--- config.mk ---
export PLATFORM = asap7
export DESIGN_NAME = id_pipe_stage
export DESIGN_NICKNAME = d
export VERILOG_FILES = /design/src/rtl/id_pipe_stage_pkg.sv /design/src/rtl/id_pipe_stage_decoder.sv /design/src/rtl/id_pipe_stage.sv
export SDC_FILE = /design/constraint.sdc
export NUM_CORES = 1
export LEC_CHECK = 0
export ABC_AREA = 1
export BUFFER_PORTS_ARGS = -buffer_cell BUFx4_ASAP7_75t_R
export CAP_MARGIN = 30
export CELL_PAD_IN_SITES_DETAIL_PLACEMENT = 1
export CELL_PAD_IN_SITES_GLOBAL_PLACEMENT = 2
export CORE_UTILIZATION = 35
export CORNER = TC
export CTS_BUF_LIST = BUFx8_ASAP7_75t_R
export CTS_CLUSTER_DIAMETER = 20
export CTS_CLUSTER_SIZE = 40
export DETAILED_ROUTE_END_ITERATION = 6
export HOLD_SLACK_MARGIN = 6.0
export PLACE_DENSITY = 0.95
export SYNTH_ARGS = -nofsm -noshare
export SYNTH_HDL_FRONTEND = slang
export SYNTH_SLANG_ARGS = --single-unit
--- constraint.sdc ---
# times in ps, capacitances in fF
create_clock -name clk -period 1165 [get_ports clk]
set_input_delay 233 -clock clk [delete_from_list [all_inputs] [get_ports clk]]
set_output_delay 233 -clock clk [all_outputs]
set_load 1 [all_outputs]
--- src/rtl/id_pipe_stage_pkg.sv ---
// -----------------------------------------------------------------------------
// id_pipe_stage_pkg
// Shared constants for the RV64I/RV32I decode stage:
//   - one-hot inst_type codes
//   - RISC-V major opcode, funct3 and funct7 values
//   - operand-select enums driven by the decoder into the stage's operand mux
//   - immediate sign-extension helper
// -----------------------------------------------------------------------------
package id_pipe_stage_pkg;

    // One-hot instruction classes seen by the execute stage
    localparam logic [4:0] TYPE_NONE  = 5'b00000;
    localparam logic [4:0] TYPE_ARITH = 5'b10000;
    localparam logic [4:0] TYPE_LOGIC = 5'b01000;
    localparam logic [4:0] TYPE_LS    = 5'b00100;
    localparam logic [4:0] TYPE_JUMP  = 5'b00010;
    localparam logic [4:0] TYPE_SYS   = 5'b00001;

    // Major opcodes (inst[6:0])
    localparam logic [6:0] OPC_OP_IMM = 7'b0010011;
    localparam logic [6:0] OPC_OP     = 7'b0110011;
    localparam logic [6:0] OPC_LUI    = 7'b0110111;
    localparam logic [6:0] OPC_AUIPC  = 7'b0010111;
    localparam logic [6:0] OPC_LOAD   = 7'b0000011;
    localparam logic [6:0] OPC_STORE  = 7'b0100011;
    localparam logic [6:0] OPC_BRANCH = 7'b1100011;
    localparam logic [6:0] OPC_JAL    = 7'b1101111;
    localparam logic [6:0] OPC_JALR   = 7'b1100111;
    localparam logic [6:0] OPC_SYSTEM = 7'b1110011;

    // ALU funct3
    localparam logic [2:0] F3_ADD_SUB = 3'b000;
    localparam logic [2:0] F3_SLL     = 3'b001;
    localparam logic [2:0] F3_SLT     = 3'b010;
    localparam logic [2:0] F3_SLTU    = 3'b011;
    localparam logic [2:0] F3_XOR     = 3'b100;
    localparam logic [2:0] F3_SR      = 3'b101;
    localparam logic [2:0] F3_OR      = 3'b110;
    localparam logic [2:0] F3_AND     = 3'b111;

    // Load/store width funct3
    localparam logic [2:0] F3_B  = 3'b000;
    localparam logic [2:0] F3_H  = 3'b001;
    localparam logic [2:0] F3_W  = 3'b010;
    localparam logic [2:0] F3_D  = 3'b011;
    localparam logic [2:0] F3_BU = 3'b100;
    localparam logic [2:0] F3_HU = 3'b101;
    localparam logic [2:0] F3_WU = 3'b110;

    // Branch funct3 holes (everything else is a defined compare)
    localparam logic [2:0] F3_BR_RSV0 = 3'b010;
    localparam logic [2:0] F3_BR_RSV1 = 3'b011;

    localparam logic [2:0] F3_JALR = 3'b000;

    localparam logic [6:0] F7_BASE = 7'b0000000;
    localparam logic [6:0] F7_ALT  = 7'b0100000;

    localparam logic [31:0] INST_ECALL  = 32'h0000_0073;
    localparam logic [31:0] INST_EBREAK = 32'h0010_0073;

    typedef enum logic [1:0] {
        OP1_ZERO = 2'd0,
        OP1_RS1  = 2'd1,
        OP1_PC   = 2'd2
    } op1_sel_e;

    typedef enum logic [1:0] {
        OP2_ZERO = 2'd0,
        OP2_RS2  = 2'd1,
        OP2_IMM  = 2'd2
    } op2_sel_e;

    // Sign-extend a 12-bit I/S immediate to the widest datapath
    function automatic logic [63:0] sext12(input logic [11:0] v);
        return {{52{v[11]}}, v};
    endfunction

endpackage

--- src/rtl/id_pipe_stage_decoder.sv ---
// -----------------------------------------------------------------------------
// id_decoder
// Purely combinational instruction decoder.
// Ports:
//   inst        in   32-bit instruction word
//   inst_type   out  one-hot class (0 when illegal)
//   inst_opcode out  {opcode[6:2], funct3}
//   op_alt      out  inst[30] for sub/sra/srai/srli, else 0
//   imm         out  sign-extended immediate of the format, else 0
//   rs1_ena     out  instruction reads rs1
//   rs2_ena     out  instruction reads rs2
//   rd_ena      out  instruction writes rd (before the x0 check)
//   illegal     out  encoding not supported for this XLEN
//   op1_sel     out  operand-1 source select
//   op2_sel     out  operand-2 source select
// -----------------------------------------------------------------------------
module id_decoder
    import id_pipe_stage_pkg::*;
#(
    parameter int XLEN = 64
) (
    input  logic [31:0]     inst,
    output logic [4:0]      inst_type,
    output logic [7:0]      inst_opcode,
    output logic            op_alt,
    output logic [XLEN-1:0] imm,
    output logic            rs1_ena,
    output logic            rs2_ena,
    output logic            rd_ena,
    output logic            illegal,
    output op1_sel_e        op1_sel,
    output op2_sel_e        op2_sel
);

    localparam logic IS_RV64 = (XLEN == 64);

    logic [6:0]  opcode_s;
    logic [2:0]  funct3_s;
    logic [6:0]  funct7_s;
    logic [63:0] imm_i_s;
    logic [63:0] imm_st_s;
    logic [63:0] imm_b_s;
    logic [63:0] imm_u_s;
    logic [63:0] imm_j_s;
    logic        shamt_ok_s;

    logic [4:0]  type_raw_s;
    logic        alt_raw_s;
    logic [63:0] imm_raw_s;
    logic        rs1_raw_s;
    logic        rs2_raw_s;
    logic        rd_raw_s;
    logic        legal_s;
    op1_sel_e    op1_raw_s;
    op2_sel_e    op2_raw_s;

    assign opcode_s = inst[6:0];
    assign funct3_s = inst[14:12];
    assign funct7_s = inst[31:25];

    assign imm_i_s  = sext12(inst[31:20]);
    assign imm_st_s = sext12({inst[31:25], inst[11:7]});
    assign imm_b_s  = {{52{inst[31]}}, inst[7], inst[30:25], inst[11:8], 1'b0};
    assign imm_u_s  = {{32{inst[31]}}, inst[31:12], 12'b0};
    assign imm_j_s  = {{44{inst[31]}}, inst[19:12], inst[20], inst[30:21], 1'b0};

    // shamt[5] (inst[25]) only exists on RV64
    assign shamt_ok_s = IS_RV64 | ~inst[25];

    // Format/class decode; legality is folded in afterwards
    always_comb begin
        type_raw_s = TYPE_NONE;
        alt_raw_s  = 1'b0;
        imm_raw_s  = 64'd0;
        rs1_raw_s  = 1'b0;
        rs2_raw_s  = 1'b0;
        rd_raw_s   = 1'b0;
        legal_s    = 1'b0;
        op1_raw_s  = OP1_ZERO;
        op2_raw_s  = OP2_ZERO;
        case (opcode_s)
            OPC_OP_IMM: begin
                rs1_raw_s = 1'b1;
                rd_raw_s  = 1'b1;
                op1_raw_s = OP1_RS1;
                op2_raw_s = OP2_IMM;
                imm_raw_s = imm_i_s;
                case (funct3_s)
                    F3_ADD_SUB, F3_SLT, F3_SLTU: begin
                        type_raw_s = TYPE_ARITH;
                        legal_s    = 1'b1;
                    end
                    F3_XOR, F3_OR, F3_AND: begin
                        type_raw_s = TYPE_LOGIC;
                        legal_s    = 1'b1;
                    end
                    F3_SLL: begin
                        type_raw_s = TYPE_LOGIC;
                        legal_s    = (inst[31:26] == 6'd0) & shamt_ok_s;
                    end
                    F3_SR: begin
                        // inst[30] picks srai over srli; all other upper bits must be 0
                        type_raw_s = TYPE_LOGIC;
                        alt_raw_s  = inst[30];
                        legal_s    = ~inst[31] & (inst[29:26] == 4'd0) & shamt_ok_s;
                    end
                    default: legal_s = 1'b0;
                endcase
            end
            OPC_OP: begin
                rs1_raw_s = 1'b1;
                rs2_raw_s = 1'b1;
                rd_raw_s  = 1'b1;
                op1_raw_s = OP1_RS1;
                op2_raw_s = OP2_RS2;
                case (funct3_s)
                    F3_ADD_SUB: begin
                        type_raw_s = TYPE_ARITH;
                        alt_raw_s  = inst[30];
                        legal_s    = (funct7_s == F7_BASE) | (funct7_s == F7_ALT);
                    end
                    F3_SLT, F3_SLTU: begin
                        type_raw_s = TYPE_ARITH;
                        legal_s    = (funct7_s == F7_BASE);
                    end
                    F3_SLL, F3_XOR, F3_OR, F3_AND: begin
                        type_raw_s = TYPE_LOGIC;
                        legal_s    = (funct7_s == F7_BASE);
                    end
                    F3_SR: begin
                        type_raw_s = TYPE_LOGIC;
                        alt_raw_s  = inst[30];
                        legal_s    = (funct7_s == F7_BASE) | (funct7_s == F7_ALT);
                    end
                    default: legal_s = 1'b0;
                endcase
            end
            OPC_LUI, OPC_AUIPC: begin
                type_raw_s = TYPE_ARITH;
                rd_raw_s   = 1'b1;
                op1_raw_s  = (opcode_s == OPC_AUIPC) ? OP1_PC : OP1_ZERO;
                op2_raw_s  = OP2_IMM;
                imm_raw_s  = imm_u_s;
                legal_s    = 1'b1;
            end
            OPC_LOAD: begin
                type_raw_s = TYPE_LS;
                rs1_raw_s  = 1'b1;
                rd_raw_s   = 1'b1;
                op1_raw_s  = OP1_RS1;
                imm_raw_s  = imm_i_s;
                case (funct3_s)
                    F3_B, F3_H, F3_W, F3_BU, F3_HU: legal_s = 1'b1;
                    F3_D, F3_WU:                    legal_s = IS_RV64;
                    default:                        legal_s = 1'b0;
                endcase
            end
            OPC_STORE: begin
                type_raw_s = TYPE_LS;
                rs1_raw_s  = 1'b1;
                rs2_raw_s  = 1'b1;
                op1_raw_s  = OP1_RS1;
                op2_raw_s  = OP2_RS2;
                imm_raw_s  = imm_st_s;
                case (funct3_s)
                    F3_B, F3_H, F3_W: legal_s = 1'b1;
                    F3_D:             legal_s = IS_RV64;
                    default:          legal_s = 1'b0;
                endcase
            end
            OPC_BRANCH: begin
                type_raw_s = TYPE_JUMP;
                rs1_raw_s  = 1'b1;
                rs2_raw_s  = 1'b1;
                op1_raw_s  = OP1_RS1;
                op2_raw_s  = OP2_RS2;
                imm_raw_s  = imm_b_s;
                legal_s    = (funct3_s != F3_BR_RSV0) & (funct3_s != F3_BR_RSV1);
            end
            OPC_JAL: begin
                type_raw_s = TYPE_JUMP;
                rd_raw_s   = 1'b1;
                op1_raw_s  = OP1_PC;
                imm_raw_s  = imm_j_s;
                legal_s    = 1'b1;
            end
            OPC_JALR: begin
                type_raw_s = TYPE_JUMP;
                rs1_raw_s  = 1'b1;
                rd_raw_s   = 1'b1;
                op1_raw_s  = OP1_RS1;
                imm_raw_s  = imm_i_s;
                legal_s    = (funct3_s == F3_JALR);
            end
            OPC_SYSTEM: begin
                type_raw_s = TYPE_SYS;
                legal_s    = (inst == INST_ECALL) | (inst == INST_EBREAK);
            end
            default: legal_s = 1'b0;
        endcase
    end

    // Illegal encodings are neutralised so they never read, write or stall
    assign illegal     = ~legal_s;
    assign inst_type   = legal_s ? type_raw_s : TYPE_NONE;
    assign inst_opcode = {opcode_s[6:2], funct3_s};
    assign op_alt      = legal_s & alt_raw_s;
    assign imm         = legal_s ? imm_raw_s[XLEN-1:0] : {XLEN{1'b0}};
    assign rs1_ena     = legal_s & rs1_raw_s;
    assign rs2_ena     = legal_s & rs2_raw_s;
    assign rd_ena      = legal_s & rd_raw_s;
    assign op1_sel     = legal_s ? op1_raw_s : OP1_ZERO;
    assign op2_sel     = legal_s ? op2_raw_s : OP2_ZERO;

endmodule

--- src/rtl/id_pipe_stage.sv ---
// -----------------------------------------------------------------------------
// id_pipe_stage
// Registered instruction-decode stage between fetch and execute.
// Ports:
//   clk, rst_n                   clock, synchronous active-low reset
//   in_valid/in_ready            fetch-side handshake (inst, pc)
//   flush                        kill stage contents, discard offered input
//   rs*_r_ena/rs*_r_addr         combinational regfile read port
//   rs*_data                     regfile read data (same cycle)
//   ex_load_valid/ex_load_rd     load in EX, for load-use stall
//   out_valid/out_ready          execute-side handshake
//   inst_type..illegal           registered decode result
// -----------------------------------------------------------------------------
module id_pipe_stage
    import id_pipe_stage_pkg::*;
#(
    parameter int XLEN   = 64,
    parameter int TYPE_W = 5,
    parameter int OPC_W  = 8
) (
    input  logic              clk,
    input  logic              rst_n,
    input  logic              in_valid,
    output logic              in_ready,
    input  logic [31:0]       inst,
    input  logic [XLEN-1:0]   pc,
    input  logic              flush,
    output logic              rs1_r_ena,
    output logic              rs2_r_ena,
    output logic [4:0]        rs1_r_addr,
    output logic [4:0]        rs2_r_addr,
    input  logic [XLEN-1:0]   rs1_data,
    input  logic [XLEN-1:0]   rs2_data,
    input  logic              ex_load_valid,
    input  logic [4:0]        ex_load_rd,
    output logic              out_valid,
    input  logic              out_ready,
    output logic [TYPE_W-1:0] inst_type,
    output logic [OPC_W-1:0]  inst_opcode,
    output logic              op_alt,
    output logic [XLEN-1:0]   op1,
    output logic [XLEN-1:0]   op2,
    output logic [XLEN-1:0]   imm,
    output logic              rd_w_ena,
    output logic [4:0]        rd_w_addr,
    output logic [XLEN-1:0]   pc_out,
    output logic              illegal
);

    logic [4:0]      dec_type_s;
    logic [7:0]      dec_opcode_s;
    logic            dec_alt_s;
    logic [XLEN-1:0] dec_imm_s;
    logic            dec_rs1_ena_s;
    logic            dec_rs2_ena_s;
    logic            dec_rd_ena_s;
    logic            dec_illegal_s;
    op1_sel_e        dec_op1_sel_s;
    op2_sel_e        dec_op2_sel_s;

    logic [XLEN-1:0] op1_s;
    logic [XLEN-1:0] op2_s;
    logic            adv_s;
    logic            stall_s;
    logic            rs1_hit_s;
    logic            rs2_hit_s;

    id_decoder #(
        .XLEN (XLEN)
    ) u_decoder (
        .inst        (inst),
        .inst_type   (dec_type_s),
        .inst_opcode (dec_opcode_s),
        .op_alt      (dec_alt_s),
        .imm         (dec_imm_s),
        .rs1_ena     (dec_rs1_ena_s),
        .rs2_ena     (dec_rs2_ena_s),
        .rd_ena      (dec_rd_ena_s),
        .illegal     (dec_illegal_s),
        .op1_sel     (dec_op1_sel_s),
        .op2_sel     (dec_op2_sel_s)
    );

    assign rs1_r_ena  = dec_rs1_ena_s;
    assign rs2_r_ena  = dec_rs2_ena_s;
    assign rs1_r_addr = dec_rs1_ena_s ? inst[19:15] : 5'd0;
    assign rs2_r_addr = dec_rs2_ena_s ? inst[24:20] : 5'd0;

    // Load-use: a load to x0 never produces a value worth waiting for
    assign rs1_hit_s = rs1_r_ena & (rs1_r_addr == ex_load_rd);
    assign rs2_hit_s = rs2_r_ena & (rs2_r_addr == ex_load_rd);
    assign stall_s   = in_valid & ex_load_valid & (ex_load_rd != 5'd0) & (rs1_hit_s | rs2_hit_s);

    assign adv_s    = ~out_valid | out_ready;
    // During flush the offered input is swallowed, so the stage always takes it
    assign in_ready = rst_n & (flush | (adv_s & ~stall_s));

    // Operand-1 source mux
    always_comb begin
        op1_s = {XLEN{1'b0}};
        case (dec_op1_sel_s)
            OP1_RS1: op1_s = rs1_data;
            OP1_PC:  op1_s = pc;
            default: op1_s = {XLEN{1'b0}};
        endcase
    end

    // Operand-2 source mux
    always_comb begin
        op2_s = {XLEN{1'b0}};
        case (dec_op2_sel_s)
            OP2_RS2: op2_s = rs2_data;
            OP2_IMM: op2_s = dec_imm_s;
            default: op2_s = {XLEN{1'b0}};
        endcase
    end

    // Pipeline register: reset, flush, load, bubble or hold
    always_ff @(posedge clk) begin
        if (!rst_n) begin
            out_valid   <= 1'b0;
            inst_type   <= {TYPE_W{1'b0}};
            inst_opcode <= {OPC_W{1'b0}};
            op_alt      <= 1'b0;
            op1         <= {XLEN{1'b0}};
            op2         <= {XLEN{1'b0}};
            imm         <= {XLEN{1'b0}};
            rd_w_ena    <= 1'b0;
            rd_w_addr   <= 5'd0;
            pc_out      <= {XLEN{1'b0}};
            illegal     <= 1'b0;
        end else if (flush) begin
            out_valid <= 1'b0;
        end else if (adv_s) begin
            if (in_valid && !stall_s) begin
                out_valid   <= 1'b1;
                inst_type   <= dec_type_s;
                inst_opcode <= dec_opcode_s;
                op_alt      <= dec_alt_s;
                op1         <= op1_s;
                op2         <= op2_s;
                imm         <= dec_imm_s;
                rd_w_ena    <= dec_rd_ena_s & (inst[11:7] != 5'd0);
                rd_w_addr   <= dec_rd_ena_s ? inst[11:7] : 5'd0;
                pc_out      <= pc;
                illegal     <= dec_illegal_s;
            end else begin
                // Nothing offered or load-use stall: register a bubble
                out_valid <= 1'b0;
            end
        end
    end

endmodule

# Word-level counts from Yosys, hierarchy flattened
# Index checks and enable logic that the tools add are counted.
# word_totals
input_bits	235
reg_bits	278
output_inout_bits	291
wordCells	118
# classes
n_reduce_logical	27
eq_ne	28
n_bitwise	25
mux	27
# op_table
cell	n
$pmux W64 S5	1
$pmux W64 S2	2
$mux W64	1
$eq A32 B21 Y1 const B	1
$eq A32 B7 Y1 const B	1
$eq A7 B6 Y1 const B	4
$eq A7 B7 Y1 const B	4
$pmux W5 S5	1
$mux W5	4
$reduce_or A3 Y1	6
$reduce_or A6 Y1	3
$and A1 B1 Y1	14
$eq A7 B5 Y1 const B	2
$reduce_or A7 Y1	2
$eq A3 B3 Y1 const B	4
$eq A5 B5 Y1	2
$pmux W5 S2	1
$reduce_bool A5 Y1	2
$reduce_or A2 Y1	5
$mux W1	8
$pmux W1 S8	1
$eq A7 B2 Y1 const B	1
$logic_not A7 Y1	1
$eq A3 B2 Y1 const B	2
other kinds (19)	34

# Depth between registers and ports, before layout
# Gate-level depths: netlist of run 1.
# logic_depth
ltp_word	14
depth_mapped	20
ltp_nobuf	16

# By module
# A second synthesis of run 1 with hierarchy kept.
# hier_totals
hier_cells	2069
area_unflattened_um2	276.043
# by_module_without_submodules
mod	n_inst	cells_per_inst	seq_area_each_um2	area_each_um2
id_pipe_stage	1	1792	81.065	247.612
id_decoder	1	277	0.000	28.431

# Worst setup path after synthesis of run 1
# OpenSTA, ideal clock, no wires.
# synth_timing
path_type	input to output
from	in inst[3]
to	out in_ready
t_arrival_ps	526.8
path_slack_ps	405.2
required_time_ps	932.0
path_buffers	1
path_stages	16
path_cell_list	BUFx6f > INVx2 > NAND2x2 > NOR2x2 > NAND2x2 > NOR2x1 > AOI21x1 > INVx2 > NOR2x2 > NAND2x2 > OA21x2 > INVx1 > NOR2x1 > OAI21x1 > OA21x2 > OA21x2
# synth_between
elab_chain_cells	13
word_cells_on_any_way	33
cone_classes	eq/ne: 14; mux: 5; bitwise: 11; reduce/logical: 3
# synth_lines
element	line_no	source
from (decl)	id_pipe_stage.sv:25	input logic [31:0] inst,
$eq A32 B7 Y1, or another cell as far along	id_pipe_stage_decoder.sv:197	legal_s = (inst == INST_ECALL) | (inst == INST_EBREAK);
$or A1 B1 Y1, or another cell as far along	id_pipe_stage_decoder.sv:197	
$pmux W1 S8 or $mux W1 (tied branches)	id_pipe_stage_decoder.sv:81	case (opcode_s)
$and A1 B1 Y1, on equally long branches	id_pipe_stage_decoder.sv:209, id_pipe_stage_decoder.sv:210	
$mux W5, on equally long branches	id_pipe_stage.sv:86, id_pipe_stage.sv:87	
$eq A5 B5 Y1, on equally long branches	id_pipe_stage.sv:90, id_pipe_stage.sv:91	
$and A1 B1 Y1, on equally long branches	id_pipe_stage.sv:90, id_pipe_stage.sv:91	
$or A1 B1 Y1 *	id_pipe_stage.sv:92	assign stall_s = in_valid & ex_load_valid & (ex_load_rd != 5'd0) & (rs1_hit_s | rs2_hit_s);
$and A1 B1 Y1 *	id_pipe_stage.sv:92	
$not A1 Y1 *	id_pipe_stage.sv:96	assign in_ready = rst_n & (flush | (adv_s & ~stall_s));
$and A1 B1 Y1 *	id_pipe_stage.sv:96	
$or A1 B1 Y1 *	id_pipe_stage.sv:96	
$and A1 B1 Y1 *	id_pipe_stage.sv:96	
to (decl)	id_pipe_stage.sv:24	output logic in_ready,
# Mark *: on every way between the ends. The rest lies on a longest branch, timed or not.

# Final worst setup path of run 1
# layout_timing
from	in inst[5]
to	out rs2_r_addr[4]
# layout_between
elab_chain_cells	5
word_cells_on_any_way	19
cone_classes	eq/ne: 12; mux: 3; bitwise: 2; reduce/logical: 2
# layout_lines
element	line_no	source
$eq A32 B7 Y1, or another cell as far along	id_pipe_stage_decoder.sv:197	
$or A1 B1 Y1 or $reduce_or A3 Y1 (tied branches)	--	
$pmux W1 S8 or $mux W1 (tied branches)	id_pipe_stage_decoder.sv:81	
$and A1 B1 Y1 *	id_pipe_stage_decoder.sv:210	assign rs2_ena = legal_s & rs2_raw_s;
$mux W5 *	id_pipe_stage.sv:87	assign rs2_r_addr = dec_rs2_ena_s ? inst[24:20] : 5'd0;
to (decl)	id_pipe_stage.sv:31	output logic [4:0] rs2_r_addr,
# Marks and branches as above.

==> flow_metrics.py, run 1 <==
metrics = {
    "run_status": {
        "outcome": "complete, but fails checks",
        "violations": "max-slew violations",
    },
    "die": {
        "fp-row-count": 90,
        "die_y_um": 26.4,
        "die-area_um2": 697,
        "coreArea_um2": 592,
        "die_w_um": 26.4,
        "pin_count": 526,
        "start_util": 0.352,
    },
    "timing": {
        "holdWs_ps": 67.6,
        "worst_clock_skew_ps": 9.63,
        "setup_violations": 0,
        "min_period_ps": 831,
        "fmax_ghz": 1.20,
        "hold_viol": 0,
        "slew_headroom": -0.0756,
        "tns_ps": 0,
        "slew_violations": 35,
        "period_share": 0.714,
        "worstMarginPinSlew_ps": 344,
        "rsz0062_at_grt": "false",
    },
    "logic_synthesis": {
        "synth.top_cell.area_share": 0.344,
        "ys_top_cells_by_area": "DFFHQNx1, OAI21x1, NOR2x1",
        "synthDistinctLibCells": 32,
        "avgSynthCellArea_um2": 0.117,
        "synth_top_area_cell": "DFFHQNx1",
        "synth_nets": 2016,
        "synth_cells": 1781,
        "ys_seq_area_frac": 0.344,
        "netlist_area_um2": 209,
        "synth-seq-cells": 246,
        "synth_warnings": 1,
    },
    "final_layout": {
        "nFillCells": 3851,
        "area_growth_pct": 23.7,
        "drive_above_1_share": 0.402,
        "diodes": 0,
        "layout.nets": 2405,
        "regArea_um2": 71.7,
        "utilization": 0.436,
        "multi_input_area_um2": 110,
    },
    "route": {
        "wire_per_inst_um": 2.61,
        "drtPass1Iterations": 4,
        "via_per_inst": 6.93,
        "finalWirelength_um": 6130,
        "drt_iter0_markers": 307,
        "drcViolationCount": 0,
        "num_vias": 16300,
        "ant_nets": 0,
    },
    "global_route": {
        "groute.usage.overall": 0.103,
        "grt_max_degree": 109,
        "overflow": 0,
        "grt_pass1_vias": 16100,
        "grt_pass1_wl_um": 9140,
    },
    "min_path": {
        "hold_class": "reg2reg",
    },
    "clock_tree": {
        "cts-root-buf": "BUFx8",
        "clock_path_buffers": 3,
        "cts_sinks": 246,
        "numCtsBuffers": 10,
        "path_clk_slew_ps": 40,
        "htree_num_levels": 1,
        "cts.repair.resized": 0,
        "clock_latency_ps": 86,
        "tritoncts": "built",
        "cts-hold-fix-buffers": 0,
        "cts_setup_buffers": 0,
    },
    "placed_design": {
        "gp_congestion": 0.593,
        "portBuffers": 525,
        "dp_hpwl_um": 4690,
    },
    "power": {
        "pwr_density_cell_nw_per_um2": 2140,
        "ir_worst_vdd_uv": 1070,
        "leakage_nw": 242,
    },
    "critical_path": {
        "cp-start-kind": "primary input",
        "end_kind": "primary output",
        "crit_type": "in2out",
        "cp_max_fo": 70,
        "cp.arrival_ps": 598,
        "critPathRequiredTime_ps": 932,
    },
    "run": {
        "drv_cap": 0,
    },
}
==> metal layers <==
| layer | track usage | up-vias | wire length (um) |
|---|---|---|---|
| M5 | 0.0310 | 4 | 352 |
| M4 | 0.0474 | 317 | 690 |
| M2 | 0.218 | 8638 | 2250 |
| M7 | 0 | - | 0 |
| M6 | 0 | 0 | 4 |
| M3 | 0.205 | 970 | 2830 |
| M1 | - | 6363 | - |
==> registers in the layout, indices dropped and copies added (netlist names) <==
register     count
illegal          1
imm             32
inst_opcode      8
inst_type        5
op1             64
op2             64
op_alt           1
out_valid        1
pc_out          64
rd_w_addr        5
rd_w_ena         1
==> layout make-up <==
class | instances | area share
Clock buffer | 11 | 0.00746
Clock inverter | 1 | 0.00215
Inverter | 279 | 0.0476
Multi-Input combinational cell | 1089 | 0.425
Sequential cell | 246 | 0.278
Tap cell | 180 | 0.0204
Timing Repair Buffer | 544 | 0.219
==> final timing paths <==
check	from	to	slack, ps	cells after the start
worst min-delay path	op1[32]	op1[32]	68	2
worst max-delay path	inst[5]	rs2_r_addr[4]	334	12
worst max register to register	out_valid	op1[60]	718	6
worst min register to register	op1[32]	op1[32]	68	2
==> Yosys cell counts <==
| library cell | n |
|---|---|
| OA21x2 | 7 |
| NOR3x1 | 1 |
| XOR2x2 | 2 |
| AOI21x1 | 7 |
| INVx1 | 275 |
| NAND2x2 | 3 |
| OAI22x1 | 1 |
| NAND2x1 | 32 |
| OAI21x1 | 254 |
| NAND3x1 | 6 |
| AND2x2 | 289 |
| INVx2 | 4 |
| XNOR2x2 | 3 |
| BUFx6f | 4 |
| DFFHQNx1 | 246 |
| AO22x1 | 60 |
| BUFx12f | 11 |
| BUFx3 | 20 |
| NOR2x2 | 3 |
| AND4x1 | 3 |
| OR3x1 | 2 |
| NAND3x2 | 1 |
| AND5x1 | 1 |
| BUFx2 | 128 |
| NOR2x1 | 291 |
| AO32x1 | 76 |
| BUFx5 | 4 |
| AND3x1 | 17 |
| OA211x2 | 3 |
| OR2x2 | 1 |
| OR5x1 | 2 |
| AO21x1 | 24 |
==> per-stage QoR <==
| stage | worst slack, ps | cell area [um^2] | power, W | cells |
|---|---|---|---|---|
| after floorplan | 405 | 209 | 0.000384 | 1781 |
| after global placement | 340 | 255 | 0.000443 | 2336 |
| after detailed placement | 337 | 255 | 0.000445 | 2337 |
| after CTS | 336 | 257 | 0.000554 | 2349 |
| after global routing | 322 | 258 | 0.000569 | 2350 |
| final | 334 | 258 | 0.000551 | 2350 |
==> cells in the final DEF (no fill, tap or decap), types with 2 or more instances in the layout <==
master / Yosys / final
AOI21x1: 7 / 7
AND4x1: 3 / 3
NAND2x2: 3 / 3
NOR2x1: 291 / 291
BUFx24: 0 / 2
OAI21x1: 254 / 254
AO22x1: 60 / 60
DFFHQNx1: 246 / 246
AO32x1: 76 / 76
INVx1: 275 / 274
AND3x1: 17 / 17
NAND3x1: 6 / 6
NAND2x1: 32 / 32
XOR2x2: 2 / 2
INVx2: 4 / 5
BUFx10: 0 / 3
BUFx8: 0 / 11
XNOR2x2: 3 / 3
OA21x2: 7 / 7
OR5x1: 2 / 2
OA211x2: 3 / 3
OR3x1: 2 / 2
NOR2x2: 3 / 3
BUFx6f: 4 / 3
AO21x1: 24 / 24
AND2x2: 289 / 289
BUFx4: 0 / 524
BUFx3: 20 / 11
==> cell families (layout without fill, tap and decap cells) <==
logic type / after synthesis / in the layout / share of synthesized area
AOI/OAI and AO/OA: 432 / 432 / 0.242
and+or+nand+nor: 652 / 652 / 0.279
xor gates and xnor gates: 5 / 5 / 0.00385
DFF: 246 / 246 / 0.344
buffers and inverters: 446 / 835 / 0.131
==> power by group <==
group / total [W] / leakage (nW) / switching, W / internal [W]
clock network: 0.000116 / 3.15 / 0.0000805 / 0.0000352
registers: 0.000276 / 55.2 / 0.00000819 / 0.000267
logic: 0.000159 / 183 / 0.0000709 / 0.0000882
==> critical path: stages <==
cell and delay [ps]:
BUFx4 29, INVx1 18, NOR2x1 32, AND4x1 45, AOI21x1 19, INVx2 18
NOR2x2 16, NAND2x2 19, OA21x2 26, BUFx3 56, AND2x2 42, BUFx4 24
Power figures use the tool's default switching activity.
==> run 2: changes to the inputs <==
CORE_UTILIZATION = 29   (was 35)
PLACE_DENSITY = 0.89   (was 0.95)
clock period = 690 ps   (was 1165 ps; I/O delays follow)
==> flow_metrics.py, run 2 (same netlist as run 1, synthesis figures left out) <==
metrics = {
    "min_path": {
        "hp-start": "op_alt",
        "hold_class": "reg2reg",
        "whs_path_depth": 2,
        "hold_end": "op_alt",
    },
    "run_status": {
        "outcome": "complete, but fails checks",
        "violations": "max-slew violations",
    },
    "clock_tree": {
        "clock_latency_ps": 87,
        "path_clk_slew_ps": 43,
        "cts.repair.resized": 0,
        "numCtsBuffers": 10,
        "clock_path_buffers": 3,
        "htree_num_levels": 1,
        "cts-root-buf": "BUFx8",
        "tritoncts": "built",
        "cts-hold-fix-buffers": 0,
        "cts_sinks": 246,
        "cts_setup_buffers": 0,
    },
    "power": {
        "leakage_nw": 242,
        "ir_worst_vdd_uv": 2120,
        "pwr_density_cell_nw_per_um2": 3580,
    },
    "critical_path": {
        "crit_type": "in2out",
        "cp-startpoint": "inst[0]",
        "ff2ff_path_depth": 7,
        "cp.arrival_ps": 514,
        "cp_max_fo": 10,
        "critPathRequiredTime_ps": 552,
        "r2r-start": "out_valid",
        "reg2reg_setup_slack_ps": 387,
        "reg2reg_to": "op2[3]",
        "cp-start-kind": "primary input",
        "end_kind": "primary output",
    },
    "global_route": {
        "overflow": 0,
        "grt_pass1_wl_um": 9590,
        "groute.usage.overall": 0.0915,
        "grt_max_degree": 106,
        "grt_pass1_vias": 16300,
    },
    "timing": {
        "period_share": 0.945,
        "slew_violations": 16,
        "tns_ps": 0,
        "fmax_ghz": 1.53,
        "min_period_ps": 652,
        "setup_violations": 0,
        "rsz0062_at_grt": "false",
        "worstMarginPinSlew_ps": 327,
        "worst_clock_skew_ps": 11.1,
        "hold_viol": 0,
        "slew_headroom": -0.0215,
    },
    "placed_design": {
        "dpl-instance-area_um2": 257,
        "gp_congestion": 0.573,
        "dp_hpwl_um": 5010,
        "portBuffers": 525,
    },
    "final_layout": {
        "final_cell_mix": "BUFx4, NOR2x1, AND2x2",
        "diodes": 0,
        "multi_input_area_um2": 110,
        "layout.nets": 2410,
        "nFillCells": 4319,
        "fin_area_um2": 260,
        "final_common_cell": "BUFx4",
        "area_growth_pct": 24.6,
        "drive_above_1_share": 0.404,
        "regArea_um2": 71.7,
        "top_regs": "op1 x64, op2 x64, pc_out x64",
    },
    "run": {
        "drv_cap": 0,
    },
    "route": {
        "finalWirelength_um": 6460,
        "drcViolationCount": 0,
        "drtPass1Iterations": 4,
        "ant_nets": 0,
        "num_vias": 16400,
        "drt_iter0_markers": 178,
        "via_per_inst": 6.77,
        "wire_per_inst_um": 2.66,
    },
    "die": {
        "die_y_um": 28.8,
        "die-area_um2": 830,
        "start_util": 0.291,
        "coreArea_um2": 716,
        "die_w_um": 28.8,
        "fp-row-count": 99,
        "pin_count": 526,
    },
}
run 2: cell count changes in the layout (fill, tap and decap cells not counted):
cell,change
BUFx3,+1
BUFx24,-2
AO21x1,-1
AO21x2,+1
BUFx10,-1
BUFx6f,+7
run 2: metrics by stage:
stage	utilization	hold slack [ps]	worst slack (ps)	instances	power [W]
floorplan	-	67.0	120	1781	0.000648
global placement	0.360	68.5	34.5	2411	0.000749
detailed placement	0.360	68.5	35.3	2411	0.000752
CTS	0.363	67.2	34.7	2423	0.000936
global route	0.363	65.1	14.6	2423	0.000958
finish	0.363	67.4	38.1	2423	0.000929
run 2: how the worst max path moves through the flow:
stage | endpoint | slack (ps)
after global placement | in_ready | 34
after floorplan | in_ready | 120
after global routing | in_ready | 15
final | in_ready | 38
after CTS | in_ready | 35
after detailed placement | in_ready | 35
run 2: per-layer routing:
metal	up-vias	global-route usage	wire length, um
M6	0	0	0
M1	6372	-	-
M3	1002	0.182	3000
M4	354	0.0510	818
M7	-	0	0
M5	4	0.0288	366
M2	8677	0.186	2270
run 2: area by class of cell:
type                            instances  share of cell area
Multi-Input combinational cell       1089               0.421
Sequential cell                       246               0.276
Timing Repair Buffer                  549               0.218
Inverter                              279              0.0472
Tap cell                              248              0.0278
Clock buffer                           11             0.00741
Clock inverter                          1             0.00213
run 2: worst max-delay path, cell delays in order:
cell and delay, ps:
BUFx4 23, NAND2x1 31, NOR2x2 40, NAND2x2 27, NOR2x1 16, AOI21x1 21
INVx2 17, NOR2x2 16, NAND2x2 12, OA21x2 29, INVx1 16, NOR2x1 13
OAI21x1 30, OA21x2 29, OA21x2 21, BUFx4 25
run 2: where the power goes:
| group | internal [W] | switching, W | total, W |
|---|---|---|---|
| clock | 0.0000594 | 0.000136 | 0.000196 |
| sequential | 0.000451 | 0.0000141 | 0.000466 |
| combinational | 0.000147 | 0.000121 | 0.000268 |
| total | 0.000658 | 0.000271 | 0.000929 |
==> run 3: changes to the inputs <==
CTS_BUF_LIST = not set   (was BUFx8_ASAP7_75t_R)
PLACE_DENSITY = not set   (was 0.89)
PLACE_DENSITY_LB_ADDON = 0.1   (was not set)
==> flow_metrics.py, run 3 (same netlist as run 1, synthesis figures left out) <==
metrics = {
    "route": {
        "drt_iter0_markers": 315,
        "finalWirelength_um": 6570,
        "num_vias": 16100,
        "wire_per_inst_um": 2.71,
        "via_per_inst": 6.63,
        "drtPass1Iterations": 3,
        "wl_m4_um": 744,
        "dr_wl_m3_um": 2780,
        "m2Wirelength_um": 2630,
        "ant_nets": 0,
        "drcViolationCount": 0,
    },
    "critical_path": {
        "path_cells": "BUFx4 -> NAND2x1 -> NOR2x2 -> NAND2x2 -> NOR2x1 -> AOI21x1 -> INVx2 -> NOR2x2 -> NAND2x2 -> OA21x2 -> INVx1 -> NOR2x1 -> OAI21x1 -> OA21x2 -> OA21x2 -> BUFx4",
        "cp_slowest_stage_delay_ps": 39,
        "cp_max_fo": 10,
        "critical_path_depth": 16,
        "cp-start-kind": "primary input",
        "critPathRequiredTime_ps": 552,
        "end_kind": "primary output",
        "crit_type": "in2out",
        "ff2ff_path_depth": 7,
        "cp.arrival_ps": 506,
        "critPathTopFamily": "simple AND/OR/NAND/NOR gates",
        "cpMostUsedCell": "OA21x2",
        "worst_path_max_delay_cell": "NOR2x2",
        "path_buf_inv": 4,
    },
    "timing": {
        "worst_clock_skew_ps": 9.54,
        "rsz0062_at_grt": "false",
        "tns_ps": 0,
        "min_period_ps": 644,
        "worstMarginPinSlew_ps": 279,
        "fmax_ghz": 1.55,
        "slew_headroom": 0.127,
        "slew_violations": 0,
        "holdWs_ps": 68.2,
        "period_share": 0.933,
        "hold_viol": 0,
        "setup_violations": 0,
    },
    "placed_design": {
        "dp_hpwl_um": 4980,
        "gp_congestion": 0.571,
        "portBuffers": 525,
    },
    "global_route": {
        "overflow": 0,
        "grt_max_degree": 106,
        "grt_pass1_wl_um": 9570,
        "groute.usage.overall": 0.0925,
        "grt_pass1_vias": 15800,
    },
    "power": {
        "leakage_nw": 244,
        "pwr_density_cell_nw_per_um2": 3780,
        "ir_worst_vdd_uv": 2180,
    },
    "die": {
        "coreArea_um2": 716,
        "pin_count": 526,
        "die-area_um2": 830,
        "die_w_um": 28.8,
        "start_util": 0.291,
        "fp-row-count": 99,
        "die_y_um": 28.8,
    },
    "final_layout": {
        "final_cell_mix": "BUFx4, NOR2x1, AND2x2",
        "final_common_cell": "BUFx4",
        "nFillCells": 4429,
        "area_growth_pct": 25.4,
        "diodes": 0,
        "drive_above_1_share": 0.405,
        "layout.nets": 2412,
        "top_regs": "op1 x64, op2 x64, pc_out x64",
    },
    "clock_tree": {
        "cts_sinks": 246,
        "htree_num_levels": 1,
        "numCtsBuffers": 10,
        "cts-root-buf": "BUFx8",
        "clock_latency_ps": 85,
        "clock_path_buffers": 3,
        "cts.repair.resized": 0,
        "cts_setup_buffers": 0,
        "path_clk_slew_ps": 35,
        "tritoncts": "built",
        "cts-hold-fix-buffers": 0,
    },
    "min_path": {
        "hold_class": "reg2reg",
        "whs_path_depth": 2,
    },
    "run_status": {
        "outcome": "completed",
    },
    "run": {
        "drv_cap": 0,
    },
}
[run 3: cell types whose count changed in the layout (fill, tap and decap cells not counted), sizes merged]
cell  delta
BUF      +4
[run 3: worst register-to-register path, stage by stage, from the launching register on]
cell and delay [ps]:
DFFHQNx1 65, NOR2x1 22, NOR2x1 21, NAND3x2 26, BUFx3 39, BUFx6f 33, AND2x2 74, NOR2x1 11
[run 3: area by class of cell]
class,instances,area [um^2],area share
Clock buffer,13,3.41,0.0130
Clock inverter,1,0.554,0.00212
Inverter,279,12.3,0.0469
Multi-Input combinational cell,1089,110,0.419
Sequential cell,246,71.7,0.274
Tap cell,248,7.23,0.0277
Timing Repair Buffer,551,56.7,0.217
[run 3: worst paths after layout]
path	start	endpoint	slack [ps]
hold reg to reg	pc_out[39]	pc_out[39]	68
hold / removal	pc_out[39]	pc_out[39]	68
setup reg to reg	out_valid	pc_out[19]	383
setup / recovery	inst[0]	in_ready	46
[run 3: metrics by stage]
step                      utilization  worst slack [ps]  area, um^2  std cells  total power, W
after floorplan                     -               120         209       1781        0.000648
after global placement          0.360              46.5         258       2413        0.000751
after detailed placement        0.360              45.6         258       2413        0.000752
after CTS                       0.365              44.5         261       2427         0.00100
after global routing            0.365              25.2         261       2427         0.00102
final                           0.365              46.0         261       2427        0.000989
[run 3: metal layers]
| layer | share of wire | up-vias | global-route usage |
|---|---|---|---|
| M1 | - | 6378 | - |
| M2 | 0.40 | 8545 | 0.206 |
| M3 | 0.42 | 874 | 0.169 |
| M4 | 0.11 | 288 | 0.0468 |
| M5 | 0.062 | 4 | 0.0341 |
| M6 | 0 | 2 | 0 |
| M7 | 0.00061 | - | 0 |
[run 3: power breakdown]
group | switching [W] | internal, W | leakage (nW)
clock network | 0.000148 | 0.000108 | 5.77
logic | 0.000120 | 0.000146 | 183
registers | 0.0000138 | 0.000453 | 55.2
